Note: the PDK is modified. The flow below ran on IHP SG13G2 with a modified .lib file, in which the cells' delays, pin capacitances and power were randomly rescaled. The results are therefore not those of the original IHP SG13G2. The other PDK files (.lef, .gds, wire RC) are unchanged.

## src/rtl/mc_arb_pkg.sv

```systemverilog
// Shared definitions for the MC port arbiter: MC command encodings,
// MC field widths and a constant-evaluable clog2 helper.
package mc_arb_pkg;

    localparam logic [2:0] MC_CMD_RD = 3'd1;
    localparam logic [2:0] MC_CMD_WR = 3'd2;

    localparam int MC_CMD_W  = 3;
    localparam int MC_SCMD_W = 4;
    localparam int MC_VADR_W = 48;
    localparam int MC_SIZE_W = 2;
    localparam int MC_DATA_W = 64;
    localparam int PERF_W    = 32;

    // Ceiling log2; clog2(1) = 0 so a single-requester build still elaborates
    function automatic int clog2(input int value);
        int result;
        int remaining;
        result    = 0;
        remaining = value - 1;
        while (remaining > 0) begin
            result    = result + 1;
            remaining = remaining >> 1;
        end
        return result;
    endfunction

endpackage

```

## src/rtl/mc_port_arbiter_rr_arbiter.sv

```systemverilog
// Round-robin arbiter: picks the first active request at or above the
// rotating pointer (modulo NUM_REQ) and advances the pointer past the winner.
module rr_arbiter
    import mc_arb_pkg::*;
#(
    parameter int NUM_REQ = 4,
    parameter int ID_W    = clog2(NUM_REQ)
) (
    input  logic               clk,
    input  logic               i_reset,
    input  logic [NUM_REQ-1:0] i_req,
    input  logic               i_en,
    output logic [NUM_REQ-1:0] o_grant,
    output logic [ID_W-1:0]    o_grant_id,
    output logic               o_grant_vld
);

    logic [ID_W-1:0]    r_ptr;
    logic [NUM_REQ-1:0] w_grant;
    logic [ID_W-1:0]    w_grant_id;
    logic               w_found;
    int                 w_idx;

    // Scan requesters starting at the pointer, wrapping at NUM_REQ, first hit wins
    always_comb begin
        w_grant    = '0;
        w_grant_id = '0;
        w_found    = 1'b0;
        w_idx      = 0;
        for (int k = 0; k < NUM_REQ; k++) begin
            w_idx = int'(r_ptr) + k;
            if (w_idx >= NUM_REQ) begin
                w_idx = w_idx - NUM_REQ;
            end
            if (!w_found && i_en && i_req[w_idx]) begin
                w_found        = 1'b1;
                w_grant[w_idx] = 1'b1;
                w_grant_id     = ID_W'(w_idx);
            end
        end
    end

    // Pointer moves to one past the winner on a grant, otherwise holds
    always_ff @(posedge clk) begin
        if (i_reset) begin
            r_ptr <= '0;
        end else if (w_found) begin
            if (int'(w_grant_id) == NUM_REQ - 1) begin
                r_ptr <= '0;
            end else begin
                r_ptr <= w_grant_id + ID_W'(1);
            end
        end
    end

    assign o_grant     = w_grant;
    assign o_grant_id  = w_grant_id;
    assign o_grant_vld = w_found;

endmodule

```

## src/rtl/mc_port_arbiter.sv

```systemverilog
// Shares one MC request/response port between NUM_REQ requesters.
// Requests are round-robin arbitrated and registered once toward the MC with
// the requester ID prepended to rtnctl; responses are routed back by that ID.
// Optional performance counters are built when MC_ARB_PERF_EN is defined.
module mc_port_arbiter
    import mc_arb_pkg::*;
#(
    parameter int NUM_REQ      = 4,
    parameter int RTNCTL_WIDTH = 32,
    parameter int ID_W         = clog2(NUM_REQ),
    localparam int TW          = RTNCTL_WIDTH - ID_W
) (
    input  logic                           clk,
    input  logic                           i_reset,
    input  logic [NUM_REQ-1:0]             i_req_vld,
    input  logic [MC_CMD_W*NUM_REQ-1:0]    i_req_cmd,
    input  logic [MC_SCMD_W*NUM_REQ-1:0]   i_req_scmd,
    input  logic [MC_VADR_W*NUM_REQ-1:0]   i_req_vadr,
    input  logic [MC_SIZE_W*NUM_REQ-1:0]   i_req_size,
    input  logic [MC_DATA_W*NUM_REQ-1:0]   i_req_data,
    input  logic [TW*NUM_REQ-1:0]          i_req_rtnctl,
    output logic [NUM_REQ-1:0]             o_req_stall,
    output logic [NUM_REQ-1:0]             o_rsp_vld,
    output logic [MC_CMD_W-1:0]            o_rsp_cmd,
    output logic [MC_SCMD_W-1:0]           o_rsp_scmd,
    output logic [MC_DATA_W-1:0]           o_rsp_data,
    output logic [TW-1:0]                  o_rsp_rtnctl,
    input  logic [NUM_REQ-1:0]             i_rsp_stall,
    output logic                           o_mc_rq_vld,
    output logic [MC_CMD_W-1:0]            o_mc_rq_cmd,
    output logic [MC_SCMD_W-1:0]           o_mc_rq_scmd,
    output logic [MC_VADR_W-1:0]           o_mc_rq_vadr,
    output logic [MC_SIZE_W-1:0]           o_mc_rq_size,
    output logic [MC_DATA_W-1:0]           o_mc_rq_data,
    output logic [RTNCTL_WIDTH-1:0]        o_mc_rq_rtnctl,
    input  logic                           i_mc_rq_stall,
    input  logic                           i_mc_rs_vld,
    input  logic [MC_CMD_W-1:0]            i_mc_rs_cmd,
    input  logic [MC_SCMD_W-1:0]           i_mc_rs_scmd,
    input  logic [MC_DATA_W-1:0]           i_mc_rs_data,
    input  logic [RTNCTL_WIDTH-1:0]        i_mc_rs_rtnctl,
    output logic                           o_mc_rs_stall,
`ifdef MC_ARB_PERF_EN
    input  logic                           i_perf_clr,
    output logic [PERF_W*NUM_REQ-1:0]      o_perf_grant_cnt,
    output logic [PERF_W-1:0]              o_perf_stall_cyc,
`endif
    output logic                           o_err_bad_id
);

    logic [NUM_REQ-1:0]      w_grant;
    logic [ID_W-1:0]         w_grant_id;
    logic                    w_grant_vld;
    logic                    w_arb_en;

    logic [MC_CMD_W-1:0]     w_sel_cmd;
    logic [MC_SCMD_W-1:0]    w_sel_scmd;
    logic [MC_VADR_W-1:0]    w_sel_vadr;
    logic [MC_SIZE_W-1:0]    w_sel_size;
    logic [MC_DATA_W-1:0]    w_sel_data;
    logic [TW-1:0]           w_sel_rtnctl;

    logic                    r_mc_rq_vld;
    logic [MC_CMD_W-1:0]     r_mc_rq_cmd;
    logic [MC_SCMD_W-1:0]    r_mc_rq_scmd;
    logic [MC_VADR_W-1:0]    r_mc_rq_vadr;
    logic [MC_SIZE_W-1:0]    r_mc_rq_size;
    logic [MC_DATA_W-1:0]    r_mc_rq_data;
    logic [RTNCTL_WIDTH-1:0] r_mc_rq_rtnctl;

    logic [ID_W-1:0]         w_rs_id;
    logic                    w_rs_id_ok;
    logic [NUM_REQ-1:0]      w_rs_onehot;

    logic [NUM_REQ-1:0]      r_rsp_vld;
    logic [MC_CMD_W-1:0]     r_rsp_cmd;
    logic [MC_SCMD_W-1:0]    r_rsp_scmd;
    logic [MC_DATA_W-1:0]    r_rsp_data;
    logic [TW-1:0]           r_rsp_rtnctl;
    logic                    r_mc_rs_stall;
    logic                    r_err_bad_id;

    // MC backpressure and reset both suppress any grant in the current cycle
    assign w_arb_en = ~i_mc_rq_stall & ~i_reset;

    rr_arbiter #(
        .NUM_REQ (NUM_REQ),
        .ID_W    (ID_W)
    ) u_rr_arbiter (
        .clk         (clk),
        .i_reset     (i_reset),
        .i_req       (i_req_vld),
        .i_en        (w_arb_en),
        .o_grant     (w_grant),
        .o_grant_id  (w_grant_id),
        .o_grant_vld (w_grant_vld)
    );

    assign o_req_stall = ~w_grant;

    // Pick the winning requester's fields out of the flattened request buses
    always_comb begin
        w_sel_cmd    = i_req_cmd   [int'(w_grant_id)*MC_CMD_W  +: MC_CMD_W];
        w_sel_scmd   = i_req_scmd  [int'(w_grant_id)*MC_SCMD_W +: MC_SCMD_W];
        w_sel_vadr   = i_req_vadr  [int'(w_grant_id)*MC_VADR_W +: MC_VADR_W];
        w_sel_size   = i_req_size  [int'(w_grant_id)*MC_SIZE_W +: MC_SIZE_W];
        w_sel_data   = i_req_data  [int'(w_grant_id)*MC_DATA_W +: MC_DATA_W];
        w_sel_rtnctl = i_req_rtnctl[int'(w_grant_id)*TW        +: TW];
    end

    // Single register stage toward the MC; valid pulses once per accepted request
    always_ff @(posedge clk) begin
        if (i_reset) begin
            r_mc_rq_vld    <= 1'b0;
            r_mc_rq_cmd    <= '0;
            r_mc_rq_scmd   <= '0;
            r_mc_rq_vadr   <= '0;
            r_mc_rq_size   <= '0;
            r_mc_rq_data   <= '0;
            r_mc_rq_rtnctl <= '0;
        end else begin
            r_mc_rq_vld <= w_grant_vld;
            if (w_grant_vld) begin
                r_mc_rq_cmd    <= w_sel_cmd;
                r_mc_rq_scmd   <= w_sel_scmd;
                r_mc_rq_vadr   <= w_sel_vadr;
                r_mc_rq_size   <= w_sel_size;
                r_mc_rq_data   <= w_sel_data;
                r_mc_rq_rtnctl <= {w_grant_id, w_sel_rtnctl};
            end
        end
    end

    assign w_rs_id    = i_mc_rs_rtnctl[RTNCTL_WIDTH-1 -: ID_W];
    assign w_rs_id_ok = (int'(w_rs_id) < NUM_REQ);

    // Decode the response ID into a one-hot; out-of-range IDs decode to nothing
    always_comb begin
        w_rs_onehot = '0;
        for (int i = 0; i < NUM_REQ; i++) begin
            w_rs_onehot[i] = i_mc_rs_vld && (int'(w_rs_id) == i);
        end
    end

    // Register routed responses and latch a sticky error on a bad ID
    always_ff @(posedge clk) begin
        if (i_reset) begin
            r_rsp_vld    <= '0;
            r_rsp_cmd    <= '0;
            r_rsp_scmd   <= '0;
            r_rsp_data   <= '0;
            r_rsp_rtnctl <= '0;
            r_err_bad_id <= 1'b0;
        end else begin
            r_rsp_vld <= w_rs_onehot;
            if (i_mc_rs_vld && w_rs_id_ok) begin
                r_rsp_cmd    <= i_mc_rs_cmd;
                r_rsp_scmd   <= i_mc_rs_scmd;
                r_rsp_data   <= i_mc_rs_data;
                r_rsp_rtnctl <= i_mc_rs_rtnctl[TW-1:0];
            end
            if (i_mc_rs_vld && !w_rs_id_ok) begin
                r_err_bad_id <= 1'b1;
            end
        end
    end

    // Any requester stalling backpressures the MC one cycle later
    always_ff @(posedge clk) begin
        if (i_reset) begin
            r_mc_rs_stall <= 1'b0;
        end else begin
            r_mc_rs_stall <= |i_rsp_stall;
        end
    end

`ifdef MC_ARB_PERF_EN
    logic [PERF_W*NUM_REQ-1:0] r_perf_grant_cnt;
    logic [PERF_W-1:0]         r_perf_stall_cyc;

    // Saturating per-requester accept counters; clear beats a same-cycle increment
    always_ff @(posedge clk) begin
        if (i_reset || i_perf_clr) begin
            r_perf_grant_cnt <= '0;
        end else begin
            for (int i = 0; i < NUM_REQ; i++) begin
                if (w_grant[i] && (r_perf_grant_cnt[i*PERF_W +: PERF_W] != '1)) begin
                    r_perf_grant_cnt[i*PERF_W +: PERF_W] <= r_perf_grant_cnt[i*PERF_W +: PERF_W] + PERF_W'(1);
                end
            end
        end
    end

    // Saturating count of cycles where requests wait on MC backpressure
    always_ff @(posedge clk) begin
        if (i_reset || i_perf_clr) begin
            r_perf_stall_cyc <= '0;
        end else if ((|i_req_vld) && i_mc_rq_stall && (r_perf_stall_cyc != '1)) begin
            r_perf_stall_cyc <= r_perf_stall_cyc + PERF_W'(1);
        end
    end

    assign o_perf_grant_cnt = r_perf_grant_cnt;
    assign o_perf_stall_cyc = r_perf_stall_cyc;
`else
`endif

    assign o_mc_rq_vld    = r_mc_rq_vld;
    assign o_mc_rq_cmd    = r_mc_rq_cmd;
    assign o_mc_rq_scmd   = r_mc_rq_scmd;
    assign o_mc_rq_vadr   = r_mc_rq_vadr;
    assign o_mc_rq_size   = r_mc_rq_size;
    assign o_mc_rq_data   = r_mc_rq_data;
    assign o_mc_rq_rtnctl = r_mc_rq_rtnctl;

    assign o_rsp_vld      = r_rsp_vld;
    assign o_rsp_cmd      = r_rsp_cmd;
    assign o_rsp_scmd     = r_rsp_scmd;
    assign o_rsp_data     = r_rsp_data;
    assign o_rsp_rtnctl   = r_rsp_rtnctl;

    assign o_mc_rs_stall  = r_mc_rs_stall;
    assign o_err_bad_id   = r_err_bad_id;

endmodule

```

## config.mk

```make
export PLATFORM = ihp-sg13g2
export DESIGN_NAME = mc_port_arbiter
export DESIGN_NICKNAME = d
export VERILOG_FILES = /design/src/rtl/mc_arb_pkg.sv /design/src/rtl/mc_port_arbiter_rr_arbiter.sv /design/src/rtl/mc_port_arbiter.sv
export SDC_FILE = /design/constraint.sdc
export NUM_CORES = 1
export LEC_CHECK = 0
export CORE_AREA = 22 22 318 321
export DETAILED_ROUTE_END_ITERATION = 10
export DIE_AREA = 0 0 340 343
export DONT_BUFFER_PORTS = 1
export LIB_FILES = /design/modified/sg13g2_stdcell_typ_1p20V_25C.lib
export PLACE_DENSITY = 0.46
export SLEW_MARGIN = 20
export SYNTH_ARGS = -nofsm -noshare
export SYNTH_HDL_FRONTEND = slang
export SYNTH_SLANG_ARGS = --single-unit
export TNS_END_PERCENT = 20
```

## constraint.sdc

```tcl
create_clock -name clk -period 2.18 [get_ports clk]
set_input_delay 0.327 -clock clk [delete_from_list [all_inputs] [get_ports clk]]
set_output_delay 0.327 -clock clk [all_outputs]
set_load 0.01 [all_outputs]
```

## ihp-sg13g2_excerpts/config.mk

```make
# Excerpt of ihp-sg13g2/config.mk
# The design's config.mk overrides what is set with ?=.
export DONT_USE_CELLS += \
sg13g2_lgcp_1 \
sg13g2_sighold \
sg13g2_slgcp_1 \
sg13g2_dfrbp_2
export CORE_MARGIN ?= 17.5
export PLACE_DENSITY ?= 0.65
export MIN_ROUTING_LAYER    ?= Metal2
export MAX_ROUTING_LAYER    ?= Metal5
```

## ihp-sg13g2_excerpts/tech.lef

```lef
# Excerpt of ihp-sg13g2/lef/sg13g2_tech.lef
LAYER Metal2
  TYPE ROUTING ;
  DIRECTION VERTICAL ;
  PITCH 0.48 ;
  WIDTH 0.20 ;
END Metal2
LAYER Metal3
  TYPE ROUTING ;
  DIRECTION HORIZONTAL ;
  PITCH 0.42 ;
  WIDTH 0.20 ;
END Metal3
LAYER Metal4
  TYPE ROUTING ;
  DIRECTION VERTICAL ;
  PITCH 0.48 ;
  WIDTH 0.20 ;
END Metal4
LAYER Metal5
  TYPE ROUTING ;
  DIRECTION HORIZONTAL ;
  PITCH 0.42 ;
  WIDTH 0.20 ;
END Metal5
# Excerpt of ihp-sg13g2/lef/sg13g2_stdcell.lef
SITE CoreSite
  CLASS CORE ;
  SIZE 0.48 BY 3.78 ;
END CoreSite
```

## ihp-sg13g2_excerpts/setRC.tcl

```tcl
# Excerpt of ihp-sg13g2/setRC.tcl
# Resistance in kohm and capacitance in pF, per um of wire. Final timing uses extracted values instead.
set_layer_rc -layer Metal2 -resistance 2.53519E-03 -capacitance 1.69121E-04
set_layer_rc -layer Metal3 -resistance 1.54329E-03 -capacitance 1.82832E-04
set_layer_rc -layer Metal4 -resistance 6.31424E-04 -capacitance 1.66454E-04
set_layer_rc -layer Metal5 -resistance 6.84051E-04 -capacitance 8.57431E-05
set_wire_rc -signal -resistance 2.07259E-03 -capacitance 1.73072E-04
set_wire_rc -clock -resistance 2.48603E-03 -capacitance 1.44812E-04
```

## ihp-sg13g2_excerpts/modified/cells.lib

```liberty
/* modified .lib: these are not the original PDK's values */
/* Excerpt of the modified library that the flow read. It holds, for a selection of cell families,
   the type with the most instances after synthesis of the first run. It also covers part of the
   worst setup path after layout of the first run. Delay tables are given for some arcs of that
   path, cut to the rows and columns near its slews and loads. Where several tables fit an arc's
   edges, the slowest sets its delay; tables that set no delay on this path are left out. Further
   tables are examples, with their first few index points only. Other cells, attributes and tables
   are omitted. */
/* /design/modified/sg13g2_stdcell_typ_1p20V_25C.lib (modified) */
library (sg13g2_stdcell_typ_1p20V_25C) {
  delay_model : table_lookup;
  capacitive_load_unit (1,pf);
  leakage_power_unit : "1pW";
  time_unit : "1ns";
  voltage_unit : "1V";
  input_threshold_pct_fall : 50;
  input_threshold_pct_rise : 50;
  nom_voltage : 1.2;
  output_threshold_pct_fall : 50;
  output_threshold_pct_rise : 50;
  slew_lower_threshold_pct_fall : 20;
  slew_lower_threshold_pct_rise : 20;
  slew_upper_threshold_pct_fall : 80;
  slew_upper_threshold_pct_rise : 80;
  power_lut_template (POWER_7x7ds1) {
    variable_1 : input_transition_time;
    variable_2 : total_output_net_capacitance;
  }
  lu_table_template (TIMING_DELAY_7x7ds1) {
    variable_1 : input_net_transition;
    variable_2 : total_output_net_capacitance;
  }
  power_lut_template (passive_POWER_7x1ds1) {
    variable_1 : input_transition_time;
  }
  cell (sg13g2_a21oi_2) {
    area : 14.5152;
    pin (Y) {
      direction : "output";
      function : "!((A1*A2)+B1)";
      timing () {
        related_pin : "B1";
        timing_sense : negative_unate;
        timing_type : combinational;
        when : "(A1 * !A2)";
        cell_fall (TIMING_DELAY_7x7ds1) {
          index_1 ("0.0186, 0.0966");
          index_2 ("0.001, 0.0468");
          values ( \
            "0.020241, 0.0746489", \
            "0.039857, 0.121188" \
          );
        }
      }
    }
    pin (A1) {
      direction : "input";
      capacitance : 0.00499921;
      rise_capacitance : 0.00495197;
      fall_capacitance : 0.00504645;
    }
    pin (A2) {
      direction : "input";
      capacitance : 0.00522904;
      rise_capacitance : 0.00530737;
      fall_capacitance : 0.00515071;
    }
    pin (B1) {
      direction : "input";
      capacitance : 0.00485049;
      rise_capacitance : 0.00497222;
      fall_capacitance : 0.00472876;
    }
  }
  cell (sg13g2_a22oi_1) {
    area : 10.8486;
    cell_leakage_power : 169.415;
    pin (Y) {
      direction : "output";
      function : "!((A1*A2)+(B1*B2))";
    }
    pin (A1) {
      direction : "input";
      capacitance : 0.0026691;
      rise_capacitance : 0.00264929;
      fall_capacitance : 0.00268892;
    }
    pin (A2) {
      direction : "input";
      capacitance : 0.00266229;
      rise_capacitance : 0.00270647;
      fall_capacitance : 0.00261812;
    }
    pin (B1) {
      direction : "input";
      capacitance : 0.00261257;
      rise_capacitance : 0.00273054;
      fall_capacitance : 0.0024946;
    }
    pin (B2) {
      direction : "input";
      capacitance : 0.00259324;
      rise_capacitance : 0.00264776;
      fall_capacitance : 0.00253872;
    }
  }
  cell (sg13g2_and2_1) {
    area : 9.072;
    cell_leakage_power : 218.8;
    pin (X) {
      direction : "output";
      function : "(A*B)";
      timing () {
        related_pin : "B";
        timing_sense : positive_unate;
        timing_type : combinational;
        cell_rise (TIMING_DELAY_7x7ds1) {
          index_1 ("0.0186, 0.0966");
          index_2 ("0.001, 0.0234, 0.039");
          values ( \
            "0.0446446, 0.0880154, 0.115477", \
            "0.0641227, 0.107991, 0.135488" \
          );
        }
      }
      internal_power () {
        related_pin : "B";
        rise_power (POWER_7x7ds1) {
          index_1 ("0.0186, 0.0966");
          index_2 ("0.001, 0.0234");
          values ( \
            "0.0123167, 0.0129511", \
            "0.0119281, 0.012496" \
          );
        }
      }
    }
    pin (A) {
      direction : "input";
      capacitance : 0.00213575;
      rise_capacitance : 0.00213727;
      fall_capacitance : 0.00213422;
    }
    pin (B) {
      direction : "input";
      capacitance : 0.00213034;
      rise_capacitance : 0.00217518;
      fall_capacitance : 0.0020855;
    }
  }
  cell (sg13g2_buf_1) {
    area : 7.2576;
    cell_leakage_power : 208.499;
    pin (X) {
      direction : "output";
      function : "A";
      timing () {
        related_pin : "A";
        timing_sense : positive_unate;
        timing_type : combinational;
        cell_rise (TIMING_DELAY_7x7ds1) {
          index_1 ("0.0186, 0.0966, 0.174, 0.3294");
          index_2 ("0.001, 0.0234, 0.039");
          values ( \
            "0.0283295, 0.0657295, 0.0905679", \
            "0.0472954, 0.08506, 0.109939", \
            "0.0591592, 0.097344, 0.122176", \
            "0.0757576, 0.115541, 0.140326" \
          );
        }
      }
    }
    pin (A) {
      direction : "input";
      capacitance : 0.00176544;
      rise_capacitance : 0.00178833;
      fall_capacitance : 0.00174256;
    }
  }
  cell (sg13g2_dfrbpq_1) {
    area : 48.9888;
    cell_leakage_power : 1005.72;
    pin (Q) {
      direction : "output";
      function : "IQ";
      timing () {
        related_pin : "CLK";
        timing_sense : non_unate;
        timing_type : rising_edge;
        cell_rise (TIMING_DELAY_7x7ds1) {
          index_1 ("0.0186, 0.0966");
          index_2 ("0.001, 0.0234, 0.039");
          values ( \
            "0.117234, 0.166167, 0.198654", \
            "0.145412, 0.194776, 0.227351" \
          );
        }
      }
    }
    pin (CLK) {
      direction : "input";
      capacitance : 0.00196647;
      rise_capacitance : 0.00210824;
      fall_capacitance : 0.00180108;
      internal_power () {
        rise_power (passive_POWER_7x1ds1) {
          index_1 ("0.0186, 0.0966");
          values ( \
            "0.0131457, 0.012686" \
          );
        }
      }
    }
    pin (D) {
      direction : "input";
      capacitance : 0.00100793;
      rise_capacitance : 0.00100077;
      fall_capacitance : 0.0010151;
    }
    pin (RESET_B) {
      direction : "input";
      capacitance : 0.00361153;
      rise_capacitance : 0.00361858;
      fall_capacitance : 0.00360565;
    }
    ff (IQ,IQN) {
      clear : "RESET_B'";
      clocked_on : "CLK";
      next_state : "D";
    }
  }
  cell (sg13g2_inv_1) {
    area : 5.4432;
    cell_leakage_power : 65.5233;
    pin (Y) {
      direction : "output";
      function : "!(A)";
      timing () {
        related_pin : "A";
        timing_sense : negative_unate;
        timing_type : combinational;
        cell_rise (TIMING_DELAY_7x7ds1) {
          index_1 ("0.0186, 0.0966");
          index_2 ("0.001, 0.0234, 0.039");
          values ( \
            "0.0119275, 0.0492402, 0.0743195", \
            "0.0231034, 0.0738798, 0.0999584" \
          );
        }
      }
    }
    pin (A) {
      direction : "input";
      capacitance : 0.00260938;
      rise_capacitance : 0.00265647;
      fall_capacitance : 0.0025623;
    }
  }
  cell (sg13g2_mux2_1) {
    area : 18.144;
    cell_leakage_power : 477.898;
    pin (X) {
      direction : "output";
      function : "(!S*A0)+(S*A1)";
      timing () {
        related_pin : "A0";
        timing_sense : positive_unate;
        timing_type : combinational;
        cell_rise (TIMING_DELAY_7x7ds1) {
          index_1 ("0.0186, 0.0966");
          index_2 ("0.001, 0.0234");
          values ( \
            "0.0598771, 0.1134", \
            "0.0867929, 0.140568" \
          );
        }
      }
      internal_power () {
        related_pin : "S";
        rise_power (POWER_7x7ds1) {
          index_1 ("0.0186, 0.0966, 0.174");
          index_2 ("0.001, 0.0234");
          values ( \
            "0.00907677, 0.00945737", \
            "0.00898543, 0.00934673", \
            "0.00895423, 0.00924473" \
          );
        }
      }
    }
    pin (A0) {
      direction : "input";
      capacitance : 0.00294738;
      rise_capacitance : 0.00299239;
      fall_capacitance : 0.00290236;
    }
    pin (A1) {
      direction : "input";
      capacitance : 0.00305769;
      rise_capacitance : 0.00310251;
      fall_capacitance : 0.00301286;
    }
    pin (S) {
      direction : "input";
      capacitance : 0.00535333;
      rise_capacitance : 0.00540239;
      fall_capacitance : 0.00530427;
    }
  }
  cell (sg13g2_nand2_1) {
    area : 7.2576;
    cell_leakage_power : 128.368;
    pin (Y) {
      direction : "output";
      function : "!(A*B)";
      timing () {
        related_pin : "A";
        timing_sense : negative_unate;
        timing_type : combinational;
        cell_rise (TIMING_DELAY_7x7ds1) {
          index_1 ("0.0186, 0.0966");
          index_2 ("0.001, 0.0234");
          values ( \
            "0.0181744, 0.0694882", \
            "0.0349645, 0.10361" \
          );
        }
      }
    }
    pin (A) {
      direction : "input";
      capacitance : 0.00259734;
      rise_capacitance : 0.00263488;
      fall_capacitance : 0.0025598;
    }
    pin (B) {
      direction : "input";
      capacitance : 0.00268031;
      rise_capacitance : 0.00278643;
      fall_capacitance : 0.00257418;
    }
  }
  cell (sg13g2_nor2_1) {
    area : 7.2576;
    cell_leakage_power : 93.7036;
    pin (Y) {
      direction : "output";
      function : "!(A+B)";
    }
    pin (A) {
      direction : "input";
      capacitance : 0.0022197;
      rise_capacitance : 0.00219889;
      fall_capacitance : 0.0022405;
    }
    pin (B) {
      direction : "input";
      capacitance : 0.00213091;
      rise_capacitance : 0.00218472;
      fall_capacitance : 0.0020771;
    }
  }
  cell (sg13g2_nor4_1) {
    area : 10.8864;
    pin (Y) {
      direction : "output";
      function : "!(A+B+C+D)";
      timing () {
        related_pin : "D";
        timing_sense : negative_unate;
        timing_type : combinational;
        cell_fall (TIMING_DELAY_7x7ds1) {
          index_1 ("0.0186, 0.0966, 0.174");
          index_2 ("0.001, 0.0234");
          values ( \
            "0.0211262, 0.0636892", \
            "0.0424485, 0.102532", \
            "0.0537385, 0.131782" \
          );
        }
      }
    }
    pin (A) {
      direction : "input";
      capacitance : 0.00218033;
      rise_capacitance : 0.00215525;
      fall_capacitance : 0.0022054;
    }
    pin (B) {
      direction : "input";
      capacitance : 0.00219219;
      rise_capacitance : 0.00218553;
      fall_capacitance : 0.00219885;
    }
    pin (C) {
      direction : "input";
      capacitance : 0.0021698;
      rise_capacitance : 0.0021799;
      fall_capacitance : 0.00215969;
    }
    pin (D) {
      direction : "input";
      capacitance : 0.00206779;
      rise_capacitance : 0.00213486;
      fall_capacitance : 0.00200073;
    }
  }
  cell (sg13g2_o21ai_1) {
    area : 9.072;
    cell_leakage_power : 159.566;
    pin (Y) {
      direction : "output";
      function : "!((A1+A2)*B1)";
      timing () {
        related_pin : "A1";
        timing_sense : negative_unate;
        timing_type : combinational;
        cell_rise (TIMING_DELAY_7x7ds1) {
          index_1 ("0.0186, 0.0966");
          index_2 ("0.0234, 0.039");
          values ( \
            "0.199028, 0.294576", \
            "0.227868, 0.323668" \
          );
        }
      }
      timing () {
        related_pin : "A2";
        timing_sense : negative_unate;
        timing_type : combinational;
        cell_rise (TIMING_DELAY_7x7ds1) {
          index_1 ("0.0186, 0.0966");
          index_2 ("0.001, 0.0234, 0.039");
          values ( \
            "0.0520506, 0.192564, 0.288125", \
            "0.0782287, 0.224273, 0.320147" \
          );
        }
      }
    }
    pin (A1) {
      direction : "input";
      capacitance : 0.00296696;
      rise_capacitance : 0.00304848;
      fall_capacitance : 0.00288545;
    }
    pin (A2) {
      direction : "input";
      capacitance : 0.00293973;
      rise_capacitance : 0.00310424;
      fall_capacitance : 0.00277522;
    }
    pin (B1) {
      direction : "input";
      capacitance : 0.00282447;
      rise_capacitance : 0.00290367;
      fall_capacitance : 0.00274528;
    }
  }
  cell (sg13g2_or2_1) {
    area : 9.072;
    cell_leakage_power : 148.215;
    pin (X) {
      direction : "output";
      function : "(A+B)";
      timing () {
        related_pin : "A";
        timing_sense : positive_unate;
        timing_type : combinational;
        cell_rise (TIMING_DELAY_7x7ds1) {
          index_1 ("0.0186, 0.0966");
          index_2 ("0.001, 0.0234, 0.039");
          values ( \
            "0.0366384, 0.0795216, 0.107753", \
            "0.0607948, 0.104018, 0.132284" \
          );
        }
      }
    }
    pin (A) {
      direction : "input";
      capacitance : 0.00271563;
      rise_capacitance : 0.00270523;
      fall_capacitance : 0.00272601;
    }
    pin (B) {
      direction : "input";
      capacitance : 0.00252683;
      rise_capacitance : 0.00258386;
      fall_capacitance : 0.0024698;
    }
  }
  cell (sg13g2_tiehi) {
    area : 7.2576;
    cell_leakage_power : 76.6473;
    pin (L_HI) {
      direction : "output";
      function : "1";
    }
  }
}
```

# results with the modified .lib
# Cells and area after synthesis of the first run, for the excerpt's cell types

Cells by type:

| library cell                  | count | total area (µm²) |
|---|---|---|
| dfrbpq_1                      | 262   | 12835.1 |
| nand2_1                       | 210   | 1524.1 |
| and2_1                        | 202   | 1832.5 |
| o21ai_1                       | 156   | 1415.2 |
| mux2_1                        | 151   | 2739.7 |
| a22oi_1                       | 128   | 1388.6 |
| a21oi_2                       | 109   | 1582.2 |
| buf_1                         | 80    | 580.6 |
| nor2_1                        | 35    | 254.0 |
| inv_1                         | 5     | 27.2 |
| nor4_1                        | 4     | 43.5 |
| or2_1                         | 4     | 36.3 |
| tiehi                         | 1     | 7.3 |
| types not in the excerpt (14) | 291   | 3783.0 |
| total                         | 1638  | 28049.4 |

# Slew, load and delay along the final worst setup path of the first run

With extracted wires. A load is pins plus wire; the timer also models wire resistance, so a delay can differ from the table's value at that load.

Kind: input to register
Arrival at the input port: 0.3270 ns

Arcs:

| library cell | pins   | transitions | wire delay to the input (ns) | slew at the input (ns) | output load (pF) | cell delay (ns) |
|---|---|---|---|---|---|---|
| nor2b_1      | B_N->Y | rise->rise  | 0.0005                       | 0.0010                 | 0.0080           | 0.0875 |
| nor4_1       | D->Y   | rise->fall  | 0.0001                       | 0.0675                 | 0.0073           | 0.0495 |
| o21ai_1      | A1->Y  | fall->rise  | 0.0000                       | 0.0412                 | 0.0333           | 0.2670 |
| buf_1        | A->X   | rise->rise  | 0.0022                       | 0.3114                 | 0.0184           | 0.1045 |
| buf_1        | A->X   | rise->rise  | 0.0003                       | 0.0496                 | 0.0278           | 0.0802 |
| buf_1        | A->X   | rise->rise  | 0.0007                       | 0.0681                 | 0.0284           | 0.0856 |
| buf_1        | A->X   | rise->rise  | 0.0007                       | 0.0694                 | 0.0284           | 0.0861 |
| buf_1        | A->X   | rise->rise  | 0.0004                       | 0.0694                 | 0.0234           | 0.0782 |
| buf_1        | A->X   | rise->rise  | 0.0003                       | 0.0581                 | 0.0278           | 0.0825 |
| buf_1        | A->X   | rise->rise  | 0.0002                       | 0.0681                 | 0.0257           | 0.0815 |
| buf_1        | A->X   | rise->rise  | 0.0004                       | 0.0633                 | 0.0264           | 0.0813 |
| buf_1        | A->X   | rise->rise  | 0.0004                       | 0.0647                 | 0.0385           | 0.1008 |
| and2_1       | B->X   | rise->rise  | 0.0009                       | 0.0924                 | 0.0067           | 0.0741 |
| a21oi_2      | B1->Y  | rise->fall  | 0.0001                       | 0.0255                 | 0.0054           | 0.0274 |
| o21ai_1      | A2->Y  | fall->rise  | 0.0001                       | 0.0528                 | 0.0031           | 0.0772 |

Data arrival time: 1.6977 ns
Data required time: 2.2179 ns
Path slack: 0.5202 ns

# results with the modified .lib
==> results.md, run 1 <==
- Worst-Margin Slew: 0.424 ns
- Routed Metal4 length: 1.98 mm
- Share of layout cells above drive strength 1: roughly 8.5%
- Row cnt: just under 80
- Hpwl dp: ~88 mm
- FF-to-FF Start: u_rr_arbiter.r_ptr[0]
- Distinct cell type count after synthesis: 27
- Max FO, Critical Path: 8
- Worst vdd ir: approximately 0.0098 V
- Worst Setup End Kind: register
- CTS tree: built
- Switching pwr: around 2.3 mW
- Startpoint types: input port
- Dpl cell area: 29200 um^2
- Inst Count DP: roughly 1900
- Skew-Pair Late Insertion Delay: between 0.1 and 0.15 ns
- Final Non-Filler Cells: between 1500 and 2000
- Initial Utilization: 32.2%
- Global-route wire length before repair: 133 mm
- Seq/Total Area, Yosys: a little under half
- Seq cells post-synth: about 260
- Post-route clock period utilization: between 70% and 80%
- Max Cap Violations: 0
- Reg2Reg Depth: 15
- DRT iter0 DRCs: a little under 700
- Leak: approximately 5000 nW
- FF-to-FF setup slack: between 0.5 and 0.6 ns
- Die height: 343 um
- Critical path buffer and inverter count: 9
- CP max stage delay: ~0.27 ns
- WS Path Type: input port to register
- Final Setup Violations: 0
- Final min period: between 1.5 and 2 ns
- Metal3 routed WL: around 52 mm
- Hold path endpoint: o_rsp_vld[2]
- DP Worst Slack: roughly 0.30 ns
- Area of the die: roughly 120000 um^2
- RR Endpoint: o_mc_rq_vadr[0]
- Num CTS Buffers: 42
- Routed WL: roughly 100 mm
- DRT Pass-1 Iters: 5
- Grt Metal4 use: less than 1%
- Cts repair resizes: 0
- Switching fraction of total power: between 10 and 15%
- Initial antenna violation count: 0
- Nets: around 2700
- Post-DRT Antenna Nets: 0
- PwrDens: roughly 480 nW/um^2
- Final core utilization: a little over a third
- Cell taking the most area after synthesis: dfrbpq_1
- Crit path max-delay family: buffers and inverters
- Hold Startpoint: i_mc_rs_rtnctl[30]
- Minimum hold slack: 0.235 ns
- WHS Path Cells: 1
- GRT overflow: 0
- Cells after synthesis: around 1600
- CORE AREA: about 87000 um^2
- FMAX: 602 MHz
- Vias in the first global route: 13700
- GRT Metal3 Usage: between 20% and 30%
- Most frequent cell after synthesis: dfrbpq_1
- Post-route design area: 31400 um^2
- Synthesis-to-layout area growth: 11.9%
- Well Taps: 0
- RD Place Congestion: a little over 0.7
- Max-slew headroom: between 80% and 90%
- Setup TNS Final: 0 ns
- Final hold vios: 0
- Outcome: completed
- Pin count of the biggest net entering global routing: approximately 140
- CTS root buf: buf_16
- DR vias/cell: ~6.5
- Post-DR wirelength/cell: 51.0 um
- Commonest cells post-synth: 262 x dfrbpq_1, 210 x nand2_1, 202 x and2_1
- Remaining DRCs: 0
- CTS Buffer Depth: 3
- Clk sinks: 262
- WL Metal2: 46.9 mm
- Vias: 13000
- Max-fanout violation count: 0
- Setup Buffers After CTS: 0
- RSZ-0062 raised after global routing: false
- Routing usage on Metal2: around a quarter
- Chip Width: approximately 340 um
- Final Skew: around 0.0036 ns
- Worst hold path class: input port to register
- # port buffers: 0
- Antenna diodes: 0
- Io pins: about 1000
- Syn_area_per_cell: roughly 17 um^2
- Final Power: approximately 15 mW
- Most frequent CP cell: buf_1
- Dominant synthesized flop cell: dfrbpq_1
- Reg clk slew, reported paths: about 0.010 ns
- Top-area cell type share of the netlist area: approximately 46%
- Ys Warns: 1
- Synthesized area: roughly 28000 um^2
- Seq pwr share: a little under three fifths
- GRT Total Usage: 10.9%
- Share of power burned in combinational logic: under 10%
- Area contributors post-synth: dfrbpq_1 46%, mux2_1 9.8%, and2_1 6.5%
- Slowest stage cell, crit path: o21ai_1
- Clock power frac: between 30% and 40%
- GR peak layer: Metal2
- Max H-tree Level: 3
- Internal: between 10 and 15 mW
- CP required: roughly 2.2 ns
- Slew Viols, Final: 0
- Hold buffers post-CTS: 0
- CP Cell Sequence: nor2b_1, nor4_1, o21ai_1, buf_1, buf_1, buf_1, buf_1, buf_1, buf_1, buf_1, buf_1, buf_1, and2_1, a21oi_2, o21ai_1
- Crit path arrival time: between 1.5 and 2 ns
- Worst Slack Setup Final: 0.520 ns
logic make-up (layout without fill, tap and decap cells):
family	after synthesis	after routing	share of synthesized area (%)
AOI/OAI and AO/OA	544	544	21.0
and+or+nand+nor	514	514	15.4
DFF	262	262	45.8
buffers and inverters	165	250	8.03
muxes	151	151	9.77
other	2	263	0.0517
layout make-up:
class	instances	area, um^2
sequential	262	12800
fill	5649	55800
clock inverter	1	7.26
clock buffer	49	2220
tie	263	1910
timing repair buffer	195	1430
inverter	5	27.2
multi-input combinational	1209	13000
power groups by stage:
stage | sequential (mW) | clock, mW | combinational (mW)
floorplan | 8.52 | 0 | 1.24
global placement | 8.73 | 0 | 1.34
detailed placement | 8.72 | 0 | 1.35
CTS | 8.69 | 5.17 | 1.35
global route | 8.71 | 5.36 | 1.48
finish | 8.68 | 5.11 | 1.36
cell usage in the layout, fill, tap and decap left out, types with 49 or more instances in the layout:
cell	count
a21oi_1	126
a21oi_2	109
a22oi_1	128
and2_1	202
buf_1	185
buf_16	49
dfrbpq_1	262
mux2_1	151
nand2_1	210
o21ai_1	156
tiehi	262
registers in the layout, indices dropped and copies added, names as in the netlist:
signal              cells
o_rsp_scmd              4
o_mc_rq_scmd            4
o_rsp_cmd               3
o_mc_rq_data           64
o_rsp_vld               4
u_rr_arbiter.r_ptr      2
o_mc_rq_rtnctl         32
o_mc_rq_cmd             3
o_mc_rq_vadr           48
o_rsp_rtnctl           30
o_mc_rq_size            2
o_mc_rq_vld             1
o_rsp_data             64
o_mc_rs_stall           1
how the worst max path moves through the flow:
| stage | from | to | slack, ns | cells past startpoint |
|---|---|---|---|---|
| after global placement | i_req_vld[2] | o_mc_rq_data[57] | 0.33 | 15 |
| after floorplan | i_req_vld[0] | o_req_stall[3] | 0.96 | 10 |
| after global routing | i_req_vld[2] | o_mc_rq_vadr[0] | 0.29 | 15 |
| final | i_req_vld[2] | o_mc_rq_vadr[0] | 0.52 | 15 |
| after detailed placement | i_req_vld[2] | o_mc_rq_vadr[0] | 0.30 | 15 |
| after CTS | i_req_vld[2] | o_mc_rq_vadr[0] | 0.47 | 15 |
metal layers:
layer | vias up | part of all wire [%]
Metal2 | 6284 | 46
Metal1 | 6388 | -
Metal3 | 310 | 52
Metal4 | 8 | 2.0
Metal5 | - | 0.13
(Power assumes the default switching activity.)
==> run 2, diff against run 1 <==
--- a/config.mk
+++ b/config.mk
@@ -10,7 +10,7 @@
 export DIE_AREA = 0 0 340 343
 export DONT_BUFFER_PORTS = 1
 export LIB_FILES = /design/modified/sg13g2_stdcell_typ_1p20V_25C.lib
-export PLACE_DENSITY = 0.46
+export PLACE_DENSITY = 0.47
 export SLEW_MARGIN = 20
 export SYNTH_ARGS = -nofsm -noshare
 export SYNTH_HDL_FRONTEND = slang
==> constraint.sdc (replaced) <==
create_clock -name clk -period 1.5 [get_ports clk]
set_input_delay 0.225 -clock clk [delete_from_list [all_inputs] [get_ports clk]]
set_output_delay 0.225 -clock clk [all_outputs]
set_load 0.01 [all_outputs]
# results with the modified .lib
==> run 2 against run 1 <==
  * Die area unchanged
  * Clock power rose by 47%
  * Clock-buffer cell count is the same
  * Critical path depth is 4 lower
  * Clock skew is 0.0014 ns higher
  * Hold slack lost 0.10 ns
  * Sequential share of layout area decreased by 0.48 points
  * Total power grew 46%
  * Critical path type is now register to register
  * Largest power group unchanged
  * Highest routed layer unchanged
==> results.md, run 2 (synthesis results as in run 1) <==
- Final Skew: 0.00503 ns (was 0.00365 ns)
- Max-fanout violation count: 0 (unchanged)
- Post-DRT Antenna Nets: 0 (unchanged)
- Max-slew headroom: 89.6% (was 83.1%)
- Share of layout cells above drive strength 1: 10.1% (was 8.52%)
- Outcome: completed (unchanged)
- Post-route clock period utilization: ~84%
- Initial antenna violation count: 0 (unchanged)
- FF-to-FF setup slack: 0.25 ns (was 0.58 ns)
- Max Cap Violations: 0 (unchanged)
- WL Metal2: 49.0 mm (was 46.9 mm)
- Row cnt: 78 (unchanged)
- DRT Pass-1 Iters: 7 (was 5)
- Max FO, Critical Path: 8 (unchanged)
- Worst Setup End Kind: register (unchanged)
- Commonest non-fill, non-tap cells in the layout: 262 x dfrbpq_1, 262 x tiehi, 210 x nand2_1, 202 x and2_1, 191 x buf_1 (was 262 x dfrbpq_1, 262 x tiehi, 210 x nand2_1, 202 x and2_1, 185 x buf_1)
- Final Setup Violations: 0 (unchanged)
- Setup Buffers After CTS: 0 (unchanged)
- # port buffers: 0 (unchanged)
- Leak: 4940 nW (was 4950 nW)
- Top Metal Used: Metal5 (unchanged)
- Num CTS Buffers: 42 (unchanged)
- Synthesis-to-layout area growth: 13.2% (was 11.9%)
- RSZ-0062 raised after global routing: false (unchanged)
- Cts repair resizes: 0 (unchanged)
- Die height: 343 um (unchanged)
- PwrDens: 698 nW/um^2 (was 483 nW/um^2)
- CP required: 1.55 ns (was 2.22 ns)
- Setup TNS Final: 0 ns (unchanged)
- DP Worst Slack: 0.163 ns (was 0.298 ns)
- FMAX: 798 MHz
- Pin count of the biggest net entering global routing: 135 (unchanged)
- Initial Utilization: 32.2% (unchanged)
- Final hold vios: 0 (unchanged)
- Worst hold path class: input port to register (unchanged)
- Worst-Margin Slew: 0.261 ns (was 0.424 ns)
- Vias: 13300 (was 13000)
- CTS root buf: buf_16 (unchanged)
- Remaining DRCs: 0 (unchanged)
- Io pins: 984 (unchanged)
- Crit path arrival time: 1.30 ns (was 1.70 ns)
- Reg clk slew, reported paths: 0.01 ns (about the same)
- Hpwl dp: 91.5 mm (was 88.1 mm)
- Area of the die: 117000 um^2 (unchanged)
- DRT iter0 DRCs: 850 (was 681)
- Hold buffers post-CTS: 0 (unchanged)
- Well Taps: 0 (unchanged)
- CTS tree: built (unchanged)
- GRT Total Usage: 11.3% (was 10.9%)
- Post-DR wirelength/cell: 51.9 um (was 51.0 um)
- Final Power: 22.2 mW (was 15.1 mW)
- Global-route wire length before repair: 138 mm (was 133 mm)
- Skew-Pair Late Insertion Delay: 0.14 ns (about the same)
- Startpoint types: register (was input port)
- GRT overflow: 0 (unchanged)
- Slew Viols, Final: 0 (unchanged)
- Clk sinks: 262 (unchanged)
- Inst Count DP: 1976 (was 1934)
- Final min period: about 1.3 ns
- CTS Buffer Depth: 3 (unchanged)
- Routed Metal4 length: 3.01 mm (was 1.98 mm)
- Worst Slack Setup Final: 0.246 ns (was 0.520 ns)
- Chip Width: 340 um (unchanged)
- Nets: 2739 (was 2697)
- RD Place Congestion: 0.720 (was 0.706)
- Vias in the first global route: 13900 (was 13700)
- Routed WL: 105 mm (was 101 mm)
- Final Non-Filler Cells: 2026 (was 1984)
- CORE AREA: 87200 um^2 (unchanged)
- Antenna diodes: 0 (unchanged)
- Metal3 routed WL: 52.7 mm (was 52.2 mm)
- WS Path Type: register to register (was input port to register)
- Max H-tree Level: 3 (unchanged)
- Worst vdd ir: 0.00962 V (was 0.00982 V)
- DR vias/cell: 6.57 (was 6.55)
## run 2: power by group
part	switching (mW)	total, mW	internal, mW
Combinational	0.938	2.04	1.10
Sequential	0.506	12.6	12.1
Clock	1.94	7.51	5.57
## run 2: path summary, 6_finish.rpt
kind,start,endpoint,cells after the start
worst max register to register,u_rr_arbiter.r_ptr[0],o_mc_rq_data[28],11
worst max-delay path,u_rr_arbiter.r_ptr[0],o_mc_rq_data[28],11
worst min register to register,o_rsp_data[36],o_rsp_data[36],2
worst min-delay path,i_mc_rs_rtnctl[30],o_rsp_vld[2],1
## run 2: critical path, cell delays in order (launching register included)
cell	delay, ns
dfrbpq_1	0.16
nor2b_1	0.04
nor4_1	0.18
o21ai_1	0.15
buf_2	0.10
buf_1	0.08
buf_1	0.09
buf_1	0.08
and2_1	0.05
a21oi_1	0.12
buf_2	0.06
o21ai_1	0.04
## run 2: stage by stage
step	hold slack (ns)	instance area [um^2]	util, %
after CTS	0.0893	31800	36.4
after detailed placement	0.256	29500	33.9
after floorplan	0.230	29900	-
after global routing	0.0933	31800	36.4
after global placement	0.252	29500	33.9
final	0.131	31800	36.4
## run 2: final cells by class
class,instances,area [um^2]
inverter,5,27.2
clock inverter,1,7.26
tie,263,1910
fill,5632,55400
sequential,262,12800
timing repair buffer,237,1800
multi-input combinational,1209,13000
clock buffer,49,2220
## run 2: per-layer routing
metal | up-vias | track usage (%)
Metal1 | 6469 | -
Metal2 | 6466 | 24.8
Metal3 | 353 | 20.2
Metal4 | 14 | 0.410
Metal5 | - | 0.128
==> run 3, diff against run 2 <==
==> constraint.sdc (replaced) <==
create_clock -name clk -period 1.1 [get_ports clk]
set_input_delay 0.165 -clock clk [delete_from_list [all_inputs] [get_ports clk]]
set_output_delay 0.165 -clock clk [all_outputs]
set_load 0.01 [all_outputs]
# results with the modified .lib
==> run 3 against run 2 <==
  * Clock-buffer cell count did not move
  * First-iteration DRC count fell by 8.2%
  * Global-route usage barely moved
  * Setup slack got worse by 0.17 ns
  * Wire length rose by 0.54%
  * Clock power rose by 36%
  * Largest cell class unchanged
  * Highest routed layer unchanged
==> results.md, run 3 (synthesis results as in run 1) <==
- Vias: 13500 (was 13300)
- Post-DR wirelength/cell: 50.7 um (was 51.9 um)
- Row cnt: 78 (unchanged)
- Minimum hold slack: 0.0719 ns (was 0.131 ns)
- WHS Path Cells: 1 (unchanged)
- Routed WL: 106 mm (was 105 mm)
- WS Path Type: register to register (unchanged)
- Skew-Pair Late Insertion Delay: 0.14 ns (about the same)
- Commonest non-fill, non-tap cell in the layout: tiehi
- Area of the die: 117000 um^2 (unchanged)
- CTS tree: built (unchanged)
- Final Setup Violations: 0 (unchanged)
- Reg2Reg Depth: 11 (unchanged)
- Pin count of the biggest net entering global routing: 135 (unchanged)
- Final Power: 30.4 mW (was 22.2 mW)
- Max Cap Violations: 0 (unchanged)
- RSZ-0062 raised after global routing: true (was false)
- Post-DRT Antenna Nets: 0 (unchanged)
- Worst-Margin Slew: 0.256 ns (was 0.261 ns)
- Share of layout cells above drive strength 1: 14.1% (was 10.1%)
- Reg clk slew, reported paths: 0.01 ns (about the same)
- Hpwl dp: 91.9 mm (was 91.5 mm)
- Crit path arrival time: 1.07 ns (was 1.30 ns)
- Nets: 2796 (was 2739)
- Vias in the first global route: 14100 (was 13900)
- Initial Utilization: 32.2% (unchanged)
- Worst Slack Setup Final: 0.0718 ns (was 0.246 ns)
- Final core utilization: 37.5% (was 36.4%)
- Outcome: completed (unchanged)
- Well Taps: 0 (unchanged)
- Antenna diodes: 0 (unchanged)
- Synthesis-to-layout area growth: 16.5% (was 13.2%)
- CP required: 1.14 ns (was 1.55 ns)
- Io pins: 984 (unchanged)
- # port buffers: 0 (unchanged)
- CTS root buf: buf_16 (unchanged)
- Startpoint types: register (unchanged)
- Final Skew: 0.00301 ns (was 0.00503 ns)
- Die height: 343 um (unchanged)
- Global-route wire length before repair: 138 mm (about the same)
- Final min period: 1.03 ns (was 1.25 ns)
- FMAX: 973 MHz (was 798 MHz)
- Metal3 routed WL: 53.4 mm (was 52.7 mm)
- Dpl cell area: 30000 um^2 (was 29500 um^2)
- Leak: 4890 nW (was 4940 nW)
- CTS Buffer Depth: 3 (unchanged)
- Max H-tree Level: 3 (unchanged)
- DR vias/cell: 6.48 (was 6.57)
- GRT Total Usage: 11.3% (about the same)
- Max FO, Critical Path: 6 (was 8)
- Max-slew headroom: 89.8% (was 89.6%)
- Hold buffers post-CTS: 0 (unchanged)
- Final hold vios: 0 (unchanged)
- GRT overflow: 0 (unchanged)
- Max-fanout violation count: 0 (unchanged)
- Slew Viols, Final: 0 (unchanged)
- Post-route design area: 32700 um^2 (was 31800 um^2)
- Remaining DRCs: 0 (unchanged)
- Commonest non-fill, non-tap cells in the layout: 262 x tiehi, 260 x dfrbpq_1, 208 x nand2_1, 201 x and2_1, 176 x buf_1 (was 262 x dfrbpq_1, 262 x tiehi, 210 x nand2_1, 202 x and2_1, 191 x buf_1)
- WL Metal2: 49.5 mm (was 49.0 mm)
- Routed Metal4 length: 2.51 mm (was 3.01 mm)
- Worst vdd ir: 0.0220 V (was 0.00962 V)
- DRT iter0 DRCs: 780 (was 850)
- Initial antenna violation count: 0 (unchanged)
- DP Worst Slack: -0.185 ns (was 0.163 ns)
- Worst hold path class: input port to register (unchanged)
- DRT Pass-1 Iters: 6 (was 7)
- Worst Setup End Kind: register (unchanged)
- Post-route clock period utilization: 93.5% (was 83.6%)
- Num CTS Buffers: 42 (unchanged)
- PwrDens: 930 nW/um^2 (was 698 nW/um^2)
- RD Place Congestion: 0.716 (was 0.720)
- Chip Width: 340 um (unchanged)
- Clk sinks: 262 (unchanged)
- CORE AREA: 87200 um^2 (unchanged)
run 3: final cells by class:
type | instances | area [um^2]
clock inverter | 1 | 7.26
clock buffer | 49 | 2220
fill | 5569 | 54500
multi-input combinational | 1209 | 13000
inverter | 5 | 27.2
sequential | 262 | 12800
tie | 263 | 1910
timing repair buffer | 294 | 2650
run 3: stage by stage:
| stage | std cells | setup TNS (ns) |
|---|---|---|
| 2_1_floorplan | 1899 | 0 |
| 3_3_place_gp | 2029 | -6.71 |
| 3_5_place_dp | 2030 | -7.88 |
| 4_1_cts | 2081 | 0 |
| 5_1_grt | 2083 | -0.0615 |
| 6_report | 2083 | 0 |
run 3: what timing repair did:
item	in CTS	in global routing
endpoints found under the setup margin	62	120
pin swaps	3	12
setup buffers	1	2
resized for setup	15	47
run 3: path summary, 6_finish.rpt:
path / start / endpoint / slack (ns)
worst max-delay path: u_rr_arbiter.r_ptr[0] / o_mc_rq_data[39] / 0.07
worst min-delay path: i_mc_rs_rtnctl[30] / o_rsp_vld[2] / 0.07
worst max register to register: u_rr_arbiter.r_ptr[0] / o_mc_rq_data[39] / 0.07
worst min register to register: o_rsp_rtnctl[2] / o_rsp_rtnctl[2] / 0.25
run 3: worst max-delay path, cell delays in order (launching register included):
cell and delay, ns:
dfrbpq_2 0.14, nor2b_2 0.03, nor4_2 0.11, buf_1 0.05, or2_1 0.06, buf_2 0.05, and2_2 0.09, buf_8 0.05
buf_4 0.05, buf_1 0.08, a21oi_1 0.13, o21ai_1 0.09
run 3: layer usage:
metal   global-route usage [%]  vias up  part of all wire [%]
Metal1                       -     6585                     -
Metal2                    24.8     6576                    47
Metal3                    20.4      324                    51
Metal4                   0.274       10                   2.4
Metal5                  0.0495        -                  0.12
run 3: where the power goes:
group          switching [mW]  internal (mW)
registers               0.695           16.5
clock network            2.59           7.60
logic                    1.34           1.65
